## config.mk

```make
export PLATFORM = asap7
export DESIGN_NAME = kgp_switch_input_port
export DESIGN_NICKNAME = d
export VERILOG_FILES = /design/src/rtl/kgp_io_pkg.sv /design/src/rtl/kgp_debounce.sv /design/src/rtl/kgp_switch_input_port.sv
export SDC_FILE = /design/constraint.sdc
export NUM_CORES = 1
export LEC_CHECK = 0
export BUFFER_PORTS_ARGS = -buffer_cell BUFx2_ASAP7_75t_R
export CORE_MARGIN = 2
export CORE_UTILIZATION = 40
export CORNER = BC
export CTS_BUF_LIST = BUFx4_ASAP7_75t_R BUFx8_ASAP7_75t_R
export CTS_CLUSTER_DIAMETER = 25
export CTS_CLUSTER_SIZE = 8
export DETAILED_ROUTE_END_ITERATION = 8
export PLACE_DENSITY = 0.67
export SLEW_MARGIN = 5
export SYNTH_ARGS = -nofsm -noshare
export SYNTH_HDL_FRONTEND = slang
export SYNTH_SLANG_ARGS = --single-unit
export TNS_END_PERCENT = 5
```

## constraint.sdc

```tcl
# times in ps, capacitances in fF
create_clock -name clk -period 540 [get_ports clk]
set_clock_uncertainty 10 [all_clocks]
set_input_delay 81 -clock clk [delete_from_list [all_inputs] [get_ports clk]]
set_output_delay 81 -clock clk [all_outputs]
set_load 1 [all_outputs]
```

## src/rtl/kgp_io_pkg.sv

```systemverilog
// Shared definitions for the KGP_RISC board I/O handshake blocks.
package kgp_io_pkg;

  typedef enum logic [1:0] {
    IDLE     = 2'd0,
    ARMED    = 2'd1,
    VALID    = 2'd2,
    WAIT_REL = 2'd3
  } io_state_t;

  localparam int unsigned KGP_DATA_W          = 5;
  localparam int unsigned KGP_DEBOUNCE_CYCLES = 4;

endpackage

```

## src/rtl/kgp_debounce.sv

```systemverilog
// Two-flop synchronizer plus stability-counter debouncer with edge pulses.
module kgp_debounce
  import kgp_io_pkg::*;
#(
  parameter int unsigned DEBOUNCE_CYCLES = KGP_DEBOUNCE_CYCLES
) (
  input  logic clk,
  input  logic rst,
  input  logic din,
  output logic level,
  output logic press,
  output logic rel
);

  logic       sync1;
  logic       sync2;
  logic       level_d;
  logic [7:0] cnt;

  always_ff @(posedge clk or negedge rst) begin
    if (!rst) begin
      sync1   <= 1'b0;
      sync2   <= 1'b0;
      level   <= 1'b0;
      level_d <= 1'b0;
      cnt     <= '0;
    end else begin
      sync1   <= din;
      sync2   <= sync1;
      level_d <= level;
      // The level flips on the DEBOUNCE_CYCLES-th consecutive disagreeing cycle.
      if (sync2 != level) begin
        if (cnt == 8'(DEBOUNCE_CYCLES - 1)) begin
          level <= sync2;
          cnt   <= '0;
        end else begin
          cnt <= cnt + 8'd1;
        end
      end else begin
        cnt <= '0;
      end
    end
  end

  assign press = level & ~level_d;
  assign rel   = ~level & level_d;

endmodule

```

## src/rtl/kgp_switch_input_port.sv

```systemverilog
// Board switch-input responder: debounced button press captures the switch bank.
module kgp_switch_input_port
  import kgp_io_pkg::*;
#(
  parameter int unsigned DATA_W          = KGP_DATA_W,
  parameter int unsigned OUT_W           = 32,
  parameter int unsigned DEBOUNCE_CYCLES = KGP_DEBOUNCE_CYCLES
) (
  input  logic              clk,
  input  logic              rst,
  input  logic              req,
  input  logic              button,
  input  logic [DATA_W-1:0] array,
  input  logic              ack,
  output logic [OUT_W-1:0]  data_out,
  output logic              valid,
  output logic              busy,
  output logic [7:0]        capture_cnt
);

  io_state_t         state_q;
  io_state_t         state_d;
  logic [DATA_W-1:0] arr_s1;
  logic [DATA_W-1:0] arr_s2;
  logic              btn_level;
  logic              btn_press;
  logic              btn_rel;
  logic              capture;

  kgp_debounce #(
    .DEBOUNCE_CYCLES(DEBOUNCE_CYCLES)
  ) u_btn (
    .clk  (clk),
    .rst  (rst),
    .din  (button),
    .level(btn_level),
    .press(btn_press),
    .rel  (btn_rel)
  );

  always_ff @(posedge clk or negedge rst) begin
    if (!rst) begin
      arr_s1 <= '0;
      arr_s2 <= '0;
    end else begin
      arr_s1 <= array;
      arr_s2 <= arr_s1;
    end
  end

  always_comb begin
    state_d = state_q;
    capture = 1'b0;
    case (state_q)
      IDLE: begin
        if (req) state_d = ARMED;
      end
      ARMED: begin
        if (!req) begin
          state_d = IDLE;
        end else if (btn_press) begin
          capture = 1'b1;
          state_d = VALID;
        end
      end
      VALID: begin
        if (ack) state_d = WAIT_REL;
      end
      WAIT_REL: begin
        if (!btn_level || btn_rel) state_d = req ? ARMED : IDLE;
      end
      default: state_d = IDLE;
    endcase
  end

  always_ff @(posedge clk or negedge rst) begin
    if (!rst) begin
      state_q     <= IDLE;
      data_out    <= '0;
      capture_cnt <= '0;
    end else begin
      state_q <= state_d;
      if (capture) begin
        data_out    <= OUT_W'(arr_s2);
        capture_cnt <= capture_cnt + 8'd1;
      end
    end
  end

  assign valid = (state_q == VALID);
  assign busy  = (state_q != IDLE);

endmodule
```

== After elaboration in Yosys (flattened, before gate mapping) ==
Index checks and enable logic that the tools add are counted.

* Output and inout bits: 42
* Memories kept: 0
* Logic and storage cells: 43
* Bits in registers: 37
* Bits in writable memories: 0
* Bits of input ports: 10
* ROM bits: 0
* Bits in latches: 0

* Multiply operators: 0
* Shift-type cells: 0
* $lt $le $gt $ge: 0
* Bitwise logic cells: 4
* Reduce and logical (&&, ||, !) cells: 6
* Divide/modulo/power cells: 0
* Add/subtract/negate cells: 2
* Muxes and demuxes: 12
* Equal/unequal tests: 9

{| class="wikitable"
|+ Operators with widths
! operator !! number
|-
| $add 8x1->8 const B || 2
|-
| $mux 8 || 2
|-
| $mux 2 || 5
|-
| $eq 8x2->1 const B || 1
|-
| $pmux 2 s4 || 1
|-
| $ne 2x2->1 const B || 3
|-
| $eq 2x2->1 const B || 2
|-
| $mux 1 || 4
|-
| $reduce_and 4->1 || 1
|-
| $ne 3x3->1 const B || 1
|-
| $and 1x1->1 || 2
|-
| $eq 2x1->1 const B || 1
|-
| $logic_not 2->1 || 1
|-
| $not 1->1 || 2
|-
| $reduce_and 2->1 || 1
|-
| $reduce_bool 2->1 || 1
|-
| $logic_not 1->1 || 1
|-
| $logic_or 1x1->1 || 1
|-
| $ne 1x1->1 || 1
|}

== Longest topological paths before layout ==
Gate-level depths: netlist of the first run.

* Depth in word-level cells: 5
* Gate-level depth with buffers: 5
* Gate-level depth less buffers: 4

== By module ==
Synthesis of the first run repeated with hierarchy kept, for this count alone.

* Cell total of the unflattened synthesis: 160
* Area, all modules: 24.480 sq um

{| class="wikitable"
|+ By module, submodules not included
! module !! area an instance (sq um) !! instances !! sequential area each (sq um) !! cells an instance
|-
| kgp_switch_input_port || 16.490 || 1 || 9.477 || 114
|-
| kgp_debounce || 7.990 || 1 || 4.549 || 46
|}

== Worst setup path before layout of the first run ==
OpenSTA, ideal clock, no wires.

* Kind: input -> register
* Start point: input req
* End point: register capture_cnt[5]
* Setup slack: 336.3 ps
* Setup time: 15.2 ps
* Path buffers: 0
* Stages on the path: 4
* Arrival time: 178.4 ps
* Required time: 514.8 ps
* Cells stage by stage: INVx1 OR5x2 OR5x1 XNOR2x1

* Longest elaborated chain between the ends: 2

{| class="wikitable"
|+ RTL lines
! item !! RTL line !! RTL
|-
| start, declared || kgp_switch_input_port.sv:11 || <nowiki>input logic req,</nowiki>
|-
| $mux 1 || kgp_switch_input_port.sv:59 || <nowiki>if (!req) begin</nowiki>
|-
| $mux 1 || kgp_switch_input_port.sv:54 || <nowiki>case (state_q)</nowiki>
|-
| end signal, assigned || kgp_switch_input_port.sv:85 || <nowiki>capture_cnt <= capture_cnt + 8'd1;</nowiki>
|-
| end, declared || kgp_switch_input_port.sv:18 || <nowiki>output logic [7:0] capture_cnt</nowiki>
|}

Every way passes these cells.
A chain may end at the register's enable or synchronous reset.

== Final worst setup path of the first run ==
* Start point: register state_q[1]
* End point: output valid

* Longest elaborated chain between the ends: 1

{| class="wikitable"
|+ RTL lines
! item !! RTL line !! RTL
|-
| start, declared || kgp_switch_input_port.sv:21 || <nowiki>io_state_t state_q;</nowiki>
|-
| start signal, assigned || kgp_switch_input_port.sv:82 || <nowiki>state_q <= state_d;</nowiki>
|-
| $eq 2x2->1 || kgp_switch_input_port.sv:90 || <nowiki>assign valid = (state_q == VALID);</nowiki>
|-
| end, declared || kgp_switch_input_port.sv:16 || <nowiki>output logic valid,</nowiki>
|}

Every way passes these cells.

==> out/qor.txt, run 1 <==
status: complete, no violations
max-cap viol count: 0
Worst-Margin Slew: 122 ps
nets: 235
average wire per standard cell: 1.45 um
Worst Path Class, Setup: reg2out
first-pass GRT wire length: 643 um
RSZ-0062 raised after global routing: false
Lkg Pwr: 12.2 nW
final setup fails: 0
post-place setup slack: 315 ps
worst r2r dst: u_btn.cnt[7]$_DFF_PN0_
Clk Latency, worst-skew pair: 40 ps
ratio of final minimum period to clock period: 43.4%
setup TNS: 0 ps
wire length on M4: 51 um
DR pass1 iterations: 4
Worst Hold Class: reg2reg
Routed M3 length: 184 um
H-tree depth: 2
area of the multi-input gates: 7.17 um2
final core occ: 50.0%
largest net degree at the start of global routing: 38
VDD IR max: 2.19 mV
Yosys Warn Count: 1
Yosys top cell area share: 57.1%
via/cell ratio: 5.00
row count: 28
Core ar.: 58.8 um2
grt ovf: 0
Reg2Reg Depth: 4
Top FF cell, synth: DFFASRHQNx1
die area: 140 um2
WL final: 407 um
worst hold endpoint: arr_s2[2]$_DFF_PN0_
largest area contributor in the netlist: DFFASRHQNx1
Synth async-reset ratio: 100%
critical path launch point type: flip-flop
WHS Path Cells: 1
final instance area: 29.4 um2
Post-CTS Setup Bufs: 0
IO Pins: 52
vias in the first global route: 1,296
Hold Vio Cnt, Final: 0
Clock Root Buffer: BUFx4
worst reg2reg startpoint: u_btn.cnt[0]$_DFF_PN0_
Syn Std Cell Area: 24.6 um2
Die Y: 11.8 um
share of layout cells above drive strength 1: 27.6%
FF+latch count, synth: 37
internal reg-to-reg setup slack: 346 ps
CP Max Fanout: 4
CTS tree: done
CP required: 449 ps
placed cell area: 28.6 um2
Synth area leaders: DFFASRHQNx1 (57%), BUFx2 (8.3%), INVx1 (5.0%)
GRT Total Usage: 3.65%
GPL Wtd Cong: 0.524
DRC Markers: 0
DRT antenna net count: 0
Post-CTS Hold Buffers: 0
hpwl dp: 321 um
Cell Pwr Density: 11,800 nW/um2
worst setup margin: 305 ps
Fill cells: 327
maximum clock insertion buffer count: 2
Chip Width: 11.8 um
CTS Buf Count: 5
post_cts resized: 0
Slew headroom: 61.9%
unique cell type count in the Yosys netlist: 27
Sequential Area: 14.0 um2
ANT cells: 0
Area Growth Syn to Fin: 19.7%
Max Clk Rate: 4.26 GHz
Buffers on Ports: 24
crit end category: output pin
Reg clk slew, reported paths: 15 ps
DRT M2 WL: 143 um
Tmin final: 235 ps
Syn Inst Count: 160
1st-iter DRT viols: 31
WP data arrival: 144 ps
Starting Density: 41.8%
routed via count: 1,406
hold wc startpoint: arr_s1[2]$_DFF_PN0_
# clock sinks: 37
Seq/Total Area, Yosys: 57.1%
hold slack: 20.4 ps
Avg Cell Area, Syn: 0.153 um2
count of pins over their slew limit: 0
-- power breakdown --
part	total, W	switching, W	internal, W
Clock	0.0000665	0.0000317	0.0000348
Sequential	0.000162	0.0000338	0.000129
Combinational	0.000119	0.0000511	0.0000681
-- cell usage after synthesis (2+ instances only) --
master       instances
AND2x2               4
AND3x1               7
AND4x1               2
BUFx2               28
DFFASRHQNx1         37
INVx1               28
NAND2x1             11
OA21x2               8
OR2x2                3
OR3x1                3
OR4x1                2
OR4x2                3
OR5x1                2
XNOR2x1              4
XNOR2x2              4
XOR2x2               3
-- worst max-delay path by stage --
stage | slack (ps) | end | from | cells past startpoint
2_1_floorplan | 336 | capture_cnt[5]$_DFFE_PN0P_ | req | 4
3_3_place_gp | 315 | capture_cnt[5]$_DFFE_PN0P_ | req | 5
3_5_place_dp | 315 | capture_cnt[5]$_DFFE_PN0P_ | req | 5
4_1_cts | 304 | valid | state_q[1]$_DFFE_PN0P_ | 3
5_1_grt | 299 | valid | state_q[1]$_DFFE_PN0P_ | 3
6_report | 305 | valid | state_q[1]$_DFFE_PN0P_ | 3
-- cells by family (layout without fill, tap and decap cells) --
| logic type | after synthesis | count (layout) | share of synthesized area, % |
|---|---|---|---|
| AND/OR/NAND/NOR | 43 | 43 | 16.9 |
| XOR/XNOR | 11 | 11 | 7.42 |
| AO/OA/AOI/OAI | 11 | 11 | 4.87 |
| other | 2 | 64 | 0.356 |
| flip-flops | 37 | 37 | 57.1 |
| buffers and inverters | 56 | 59 | 13.3 |
-- per-layer routing --
metal | vias up | track usage [%] | part of all wire [%]
M1 | 526 | - | -
M2 | 752 | 7.19 | 35
M3 | 90 | 6.58 | 45
M4 | 36 | 2.14 | 13
M5 | 2 | 2.26 | 6.9
M6 | 0 | 0 | 0
M7 | - | 0 | 0
-- per-stage QoR --
step	std cells	total power (W)
after floorplan	222	0.000253
after global placement	274	0.000284
after detailed placement	274	0.000285
after CTS	281	0.000351
after global routing	281	0.000361
final	281	0.000348
-- cells in the final DEF, fill, tap and decap left out, drive strengths merged, types with 2 or more instances in the layout --
master / count
DFFASRHQN: 37
TIEHI: 37
BUF: 31
INV: 28
TIELO: 27
NAND2: 12
OA21: 8
XNOR2: 8
AND3: 7
OR3: 5
OR4: 5
AND2: 4
OR2: 4
XOR2: 3
OR5: 3
AND4: 2
-- state kept, by name, summed over array words and instances (netlist names) --
signal         cells
u_btn.sync1        1
state_q            2
u_btn.level_d      1
u_btn.cnt          8
u_btn.sync2        1
data_out           5
u_btn.level        1
capture_cnt        8
arr_s2             5
arr_s1             5
-- final cells by class --
type | instances | share of cell area [%]
tie | 64 | 9.52
clock buffer | 7 | 2.68
inverter | 28 | 4.17
timing repair buffer | 24 | 5.95
tap | 56 | 5.56
multi-input combinational | 65 | 24.4
sequential | 37 | 47.7
-- critical path, cell delays in order (launching register included) --
cell         delay [ps]
DFFASRHQNx1          56
INVx1                17
AND2x2               17
BUFx2                13
Power figures use the tool's default switching activity.
==> inputs of run 2 (changes only) <==
Settings changed: ABC_AREA from default to 1, PLACE_DENSITY 0.67 to 0.68.
Clock period 540 ps to 190 ps, I/O delays scaled along.
==> run 2 against run 1 <==
  * Total power increased to 3.1 times the previous value
  * Cell area grew 13%
  * Sequential power grew to 2.6 times the previous value
  * Register-to-register slack got worse by 330 ps
  * Flip-flop and latch count did not move
  * Combinational power grew to 3.9 times the previous value
  * Worst hold slack worse by 13 ps
  * Via count grew 14%
  * Largest power group is now combinational logic
  * Largest cell class unchanged
  * Non-clock buffer count is 22 higher
  * First-iteration DRC count shrank 52%
==> out/qor.txt, run 2 <==
Worst-Margin Slew: 115 ps
largest area contributor in the netlist: DFFASRHQNx1
Worst Hold Class: in2async
IO Pins: 52
area of the multi-input gates: 9.01 um2
Yosys top cell area share: 51.5%
Area Growth Syn to Fin: 22.2%
Synth async-reset ratio: 100%
final setup fails: 0
max-cap viol count: 0
setup TNS: 0 ps
H-tree depth: 2
CTS tree: done
DRT antenna net count: 0
Hold Vio Cnt, Final: 0
hpwl dp: 343 um
1st-iter DRT viols: 15
Syn Inst Count: 187
ANT cells: 0
Sequential Area: 14.0 um2
critical path launch point type: flip-flop
Clk Latency, worst-skew pair: 41 ps
# clock sinks: 37
commonest cells after routing, fill and taps aside: BUFx2 (43), DFFASRHQNx1 (37), TIEHIx1 (37)
crit end category: output pin
via/cell ratio: 4.84
CTS Buf Count: 5
Tot Pwr: 0.00108 W
first-pass GRT wire length: 726 um
post-place setup slack: 18.3 ps
biggest regs: capture_cnt x8, u_btn.cnt x8
FF+latch count, synth: 37
CP required: 152 ps
worst setup margin: 11.6 ps
GRT Total Usage: 3.73%
share of layout cells above drive strength 1: 26.5%
Avg Cell Area, Syn: 0.146 um2
largest net degree at the start of global routing: 38
DR pass1 iterations: 2
Starting Density: 42.6%
routed via count: 1,597
WP data arrival: 140 ps
Fill cells: 386
Top FF cell, synth: DFFASRHQNx1
Cell Pwr Density: 32,400 nW/um2
Synth area leaders: DFFASRHQNx1 (52%), BUFx2 (7.2%), NAND2x1 (6.4%)
Yosys Warn Count: 1
CP Max Fanout: 5
Chip Width: 12.2 um
post_cts resized: 0
Post-synth top cells: DFFASRHQNx1 (37), INVx1 (30), BUFx2 (27), NAND2x1 (20), NOR2x1 (14)
row count: 29
Syn Std Cell Area: 27.2 um2
DRT M2 WL: 153 um
vias in the first global route: 1,536
final core occ: 52.1%
Buffers on Ports: 24
die area: 150 um2
grt ovf: 0
wire length on M4: 34 um
Clock Root Buffer: BUFx4
top-count cell post-synth: DFFASRHQNx1
count of pins over their slew limit: 0
maximum clock insertion buffer count: 2
Worst Path Class, Setup: reg2out
Routed M3 length: 221 um
unique cell type count in the Yosys netlist: 30
Max Clk Rate: 5.61 GHz
DR top layer: M5
status: complete, no violations
VDD IR max: 6.71 mV
final instance area: 33.3 um2
Seq/Total Area, Yosys: 51.5%
Slew headroom: 64.1%
Core ar.: 63.8 um2
ratio of final minimum period to clock period: 93.9%
nets: 281
Tmin final: 178 ps
most common cell after layout, fill and taps aside: BUFx2
RSZ-0062 raised after global routing: false
average wire per standard cell: 1.32 um
GPL Wtd Cong: 0.537
Die Y: 12.2 um
DRC Markers: 0
WL final: 437 um
Reg clk slew, reported paths: 17 ps
placed cell area: 30.9 um2
Lkg Pwr: 13.8 nW
## run 2: cell count changes in the layout (fill, tap and decap cells not counted), moves of 4 or more
cell     previous run  this run
BUFx2              24        43
NOR2x1              1        14
AOI21x1             1        11
NAND2x1            11        20
AO21x1              0         6
XNOR2x1             4         0
## run 2: per-layer routing
layer	vias to the layer above	track usage, %
M7	-	0
M6	0	0
M5	0	1.64
M4	38	1.89
M3	82	7.56
M2	834	7.16
M1	643	-
## run 2: power breakdown
group / internal, W / switching, W
Combinational: 0.000214 / 0.000252
Sequential: 0.000357 / 0.0000604
Clock: 0.000102 / 0.0000951
## run 2: path summary, 6_finish.rpt
check                                            from                       to  slack (ps)  depth (start not counted)
min                                               rst  data_out[3]$_DFFE_PN0P_           8                          2
min reg2reg                     u_btn.sync1$_DFF_PN0_    u_btn.sync2$_DFF_PN0_          21                          1
max reg2reg                   u_btn.level$_DFFE_PN0P_  data_out[1]$_DFFE_PN0P_          16                          6
max                        capture_cnt[5]$_DFFE_PN0P_           capture_cnt[5]          12                          2
min in group clk                                  req   state_q[1]$_DFFE_PN0P_           8                          4
max in group asynchronous                         rst   u_btn.cnt[3]$_DFF_PN0_         139                          2
## run 2: kinds of logic after synthesis
logic type      count (synthesis)  synth area share (%)
buf+inv                        63                  15.1
simple gates                   52                  19.1
flops                          37                  51.5
compound gates                 29                  11.6
xor+xnor                        4                  2.41
other cells                     2                 0.321
## run 2: worst max-delay path, cell delays in order, from the launching register on
cell and delay (ps):
DFFASRHQNx1 62, INVx1 19, BUFx2 17
## run 2: layout make-up
type                    count  share of cell area, %
clock buffers               7                   2.37
multi-input cells          85                   27.1
tie cells                  64                   8.41
well taps                  58                   5.08
inverters                  32                   4.47
clock inverters             1                  0.219
flip-flops and latches     37                   42.2
repair buffers             46                   10.2
## run 2: timing repair
item | CTS | global route
setup buffers | 0 | 1
endpoints found under the hold margin | 20 | 0
hold buffers | 19 | 0
setup endpoints to repair | 0 | 1
## run 2: per-stage QoR
stage	hold slack, ps	std cells
finish	7.55	330
global route	8.49	330
CTS	7.45	329
detailed placement	19.7	302
global placement	19.6	302
floorplan	1.60	249
==> inputs of run 3 (changes only) <==
Settings changed: CTS_CLUSTER_DIAMETER 25 to 20, PLACE_DENSITY 0.68 to 0.66.
Clock period 190 ps to 180 ps, I/O delays scaled along.
==> run 3 against run 2 <==
  * Total power rose by 6.9%
  * Cell area grew 1.6%
  * Die area is the same
  * Via count increased by 3.7%
  * Sequential power up 4%
  * Routed wire length decreased by 0.69%
  * Register-to-register slack got worse by 8 ps
  * Critical endpoint is now data_out[0]$_DFFE_PN0P_
  * Largest power group unchanged
==> out/qor.txt, run 3 (synthesis gave the netlist of run 2 again) <==
max-cap viol count: 0
Clk Latency, worst-skew pair: 41 ps
Buffers on Ports: 24
CTS Buf Count: 5
first-pass GRT wire length: 718 um
Starting Density: 42.6%
H-tree depth: 2
final setup fails: 0
largest stage delay on the critical path: 50 ps
grt ovf: 0
Worst path slowest cell: DFFASRHQNx1
share of layout cells above drive strength 1: 28.4%
M2 Use GR: 6.98%
CP Max Fanout: 20
# clock sinks: 37
Chip Width: 12.2 um
Worst Path Class, Setup: reg2reg
CP required: 199 ps
1st-iter DRT viols: 49
status: complete, no violations
post-place setup slack: 7.50 ps
GRT Total Usage: 3.64%
busiest grt layer: M3
IO Pins: 52
most common cell after layout, fill and taps aside: BUFx2
Clock Root Buffer: BUFx4
RSZ-0062 raised after global routing: false
Slew headroom: 62.5%
vias in the first global route: 1,639
Worst Hold Class: in2reg
VDD IR max: 6.00 mV
Reg clk slew, reported paths: 18 ps
nets: 287
Reg2Reg Depth: 6
DR pass1 iterations: 3
Core ar.: 63.8 um2
ratio of final minimum period to clock period: 95.8%
DRT antenna net count: 0
routed via count: 1,656
Die Y: 12.2 um
maximum clock insertion buffer count: 2
routing usage on M4: 1.94%
Worst-Margin Slew: 120 ps
CTS tree: done
commonest cells after routing, fill and taps aside: BUFx2 (42), DFFASRHQNx1 (37), TIEHIx1 (37)
average wire per standard cell: 1.29 um
count of pins over their slew limit: 0
Lkg Pwr: 14.5 nW
crit end category: flip-flop
worst setup margin: 7.49 ps
WL final: 434 um
largest net degree at the start of global routing: 38
DRC Markers: 0
Tmin final: 173 ps
Fill cells: 381
Cell Pwr Density: 34,200 nW/um2
GR Layer Usage M3: 7.25%
setup TNS: 0 ps
critical path launch point type: flip-flop
GPL Wtd Cong: 0.522
die area: 150 um2
via/cell ratio: 4.93
row count: 29
Hold Vio Cnt, Final: 0
Area Growth Syn to Fin: 24.2%
hpwl dp: 335 um
Max Clk Rate: 5.80 GHz
critical path, cell by cell: INVx3 -> NAND2x1 -> INVx1 -> AND2x6 -> NAND2x1 -> OA21x2
CP dominant cell by count: NAND2x1
biggest regs: capture_cnt x8, u_btn.cnt x8
WP data arrival: 192 ps
WHS Path Cells: 4
ANT cells: 0
## run 3: changes by cell type in the layout (fill, tap and decap cells not counted), sizes merged
| cell | previous run | this run |
|---|---|---|
| INV | 33 | 35 |
| BUF | 53 | 57 |
## run 3: worst paths after layout
check | from | endpoint | slack (ps)
max reg2reg | u_btn.level$_DFFE_PN0P_ | data_out[0]$_DFFE_PN0P_ | 7
max in group asynchronous | rst | u_btn.cnt[7]$_DFF_PN0_ | 130
min | req | state_q[1]$_DFFE_PN0P_ | 4
max | u_btn.level$_DFFE_PN0P_ | data_out[0]$_DFFE_PN0P_ | 7
min in group asynchronous | rst | data_out[0]$_DFFE_PN0P_ | 6
min reg2reg | arr_s1[1]$_DFF_PN0_ | arr_s2[1]$_DFF_PN0_ | 21
## run 3: critical path: cells and delay by family, from the launching register on
family	cells	cell delay (ps)
AND/OR/NAND/NOR	3	53
AO/OA/AOI/OAI	1	16
flip-flops	1	50
buffers and inverters	2	26
## run 3: repair_timing
action,4_1_cts,5_1_grt
setup buffers,1,4
hold buffers,19,0
hold endpoints to repair,38,0
resized for setup,1,2
pin swaps,0,0
setup endpoints to repair,2,6
gates cloned,0,0
## run 3: final cells by class
class / count / area [um2] / share of cell area [%]
multi-input combinational: 85 / 9.10 / 26.9
sequential: 37 / 14.0 / 41.5
clock buffer: 5 / 0.510 / 1.51
inverter: 32 / 1.49 / 4.40
clock inverter: 3 / 0.248 / 0.733
tap: 58 / 1.69 / 5.00
timing repair buffer: 52 / 3.94 / 11.6
tie: 64 / 2.80 / 8.28
## run 3: metal layers
| metal | vias up | share of wire, % | wire length, um |
|---|---|---|---|
| M2 | 877 | 36 | 157 |
| M7 | - | 0 | 0 |
| M6 | 0 | 0 | 0 |
| M5 | 0 | 7.4 | 32 |
| M3 | 85 | 47 | 206 |
| M1 | 655 | - | - |
| M4 | 39 | 8.8 | 38 |
## run 3: power by group
part	internal, W	leakage (nW)	switching [W]
clock	0.0000764	0.560	0.000111
sequential	0.000377	4.25	0.0000560
combinational	0.000253	9.66	0.000282
## run 3: through the flow
stage	utilization, %	cell area, um2	instances	total power [W]	hold slack (ps)
floorplan	-	29.9	249	0.000849	0.0965
global placement	48.7	31.1	304	0.000929	18.1
detailed placement	48.7	31.1	304	0.000932	18.2
CTS	52.2	33.4	332	0.00114	3.63
global route	52.9	33.8	336	0.00121	4.03
finish	52.9	33.8	336	0.00115	4.05
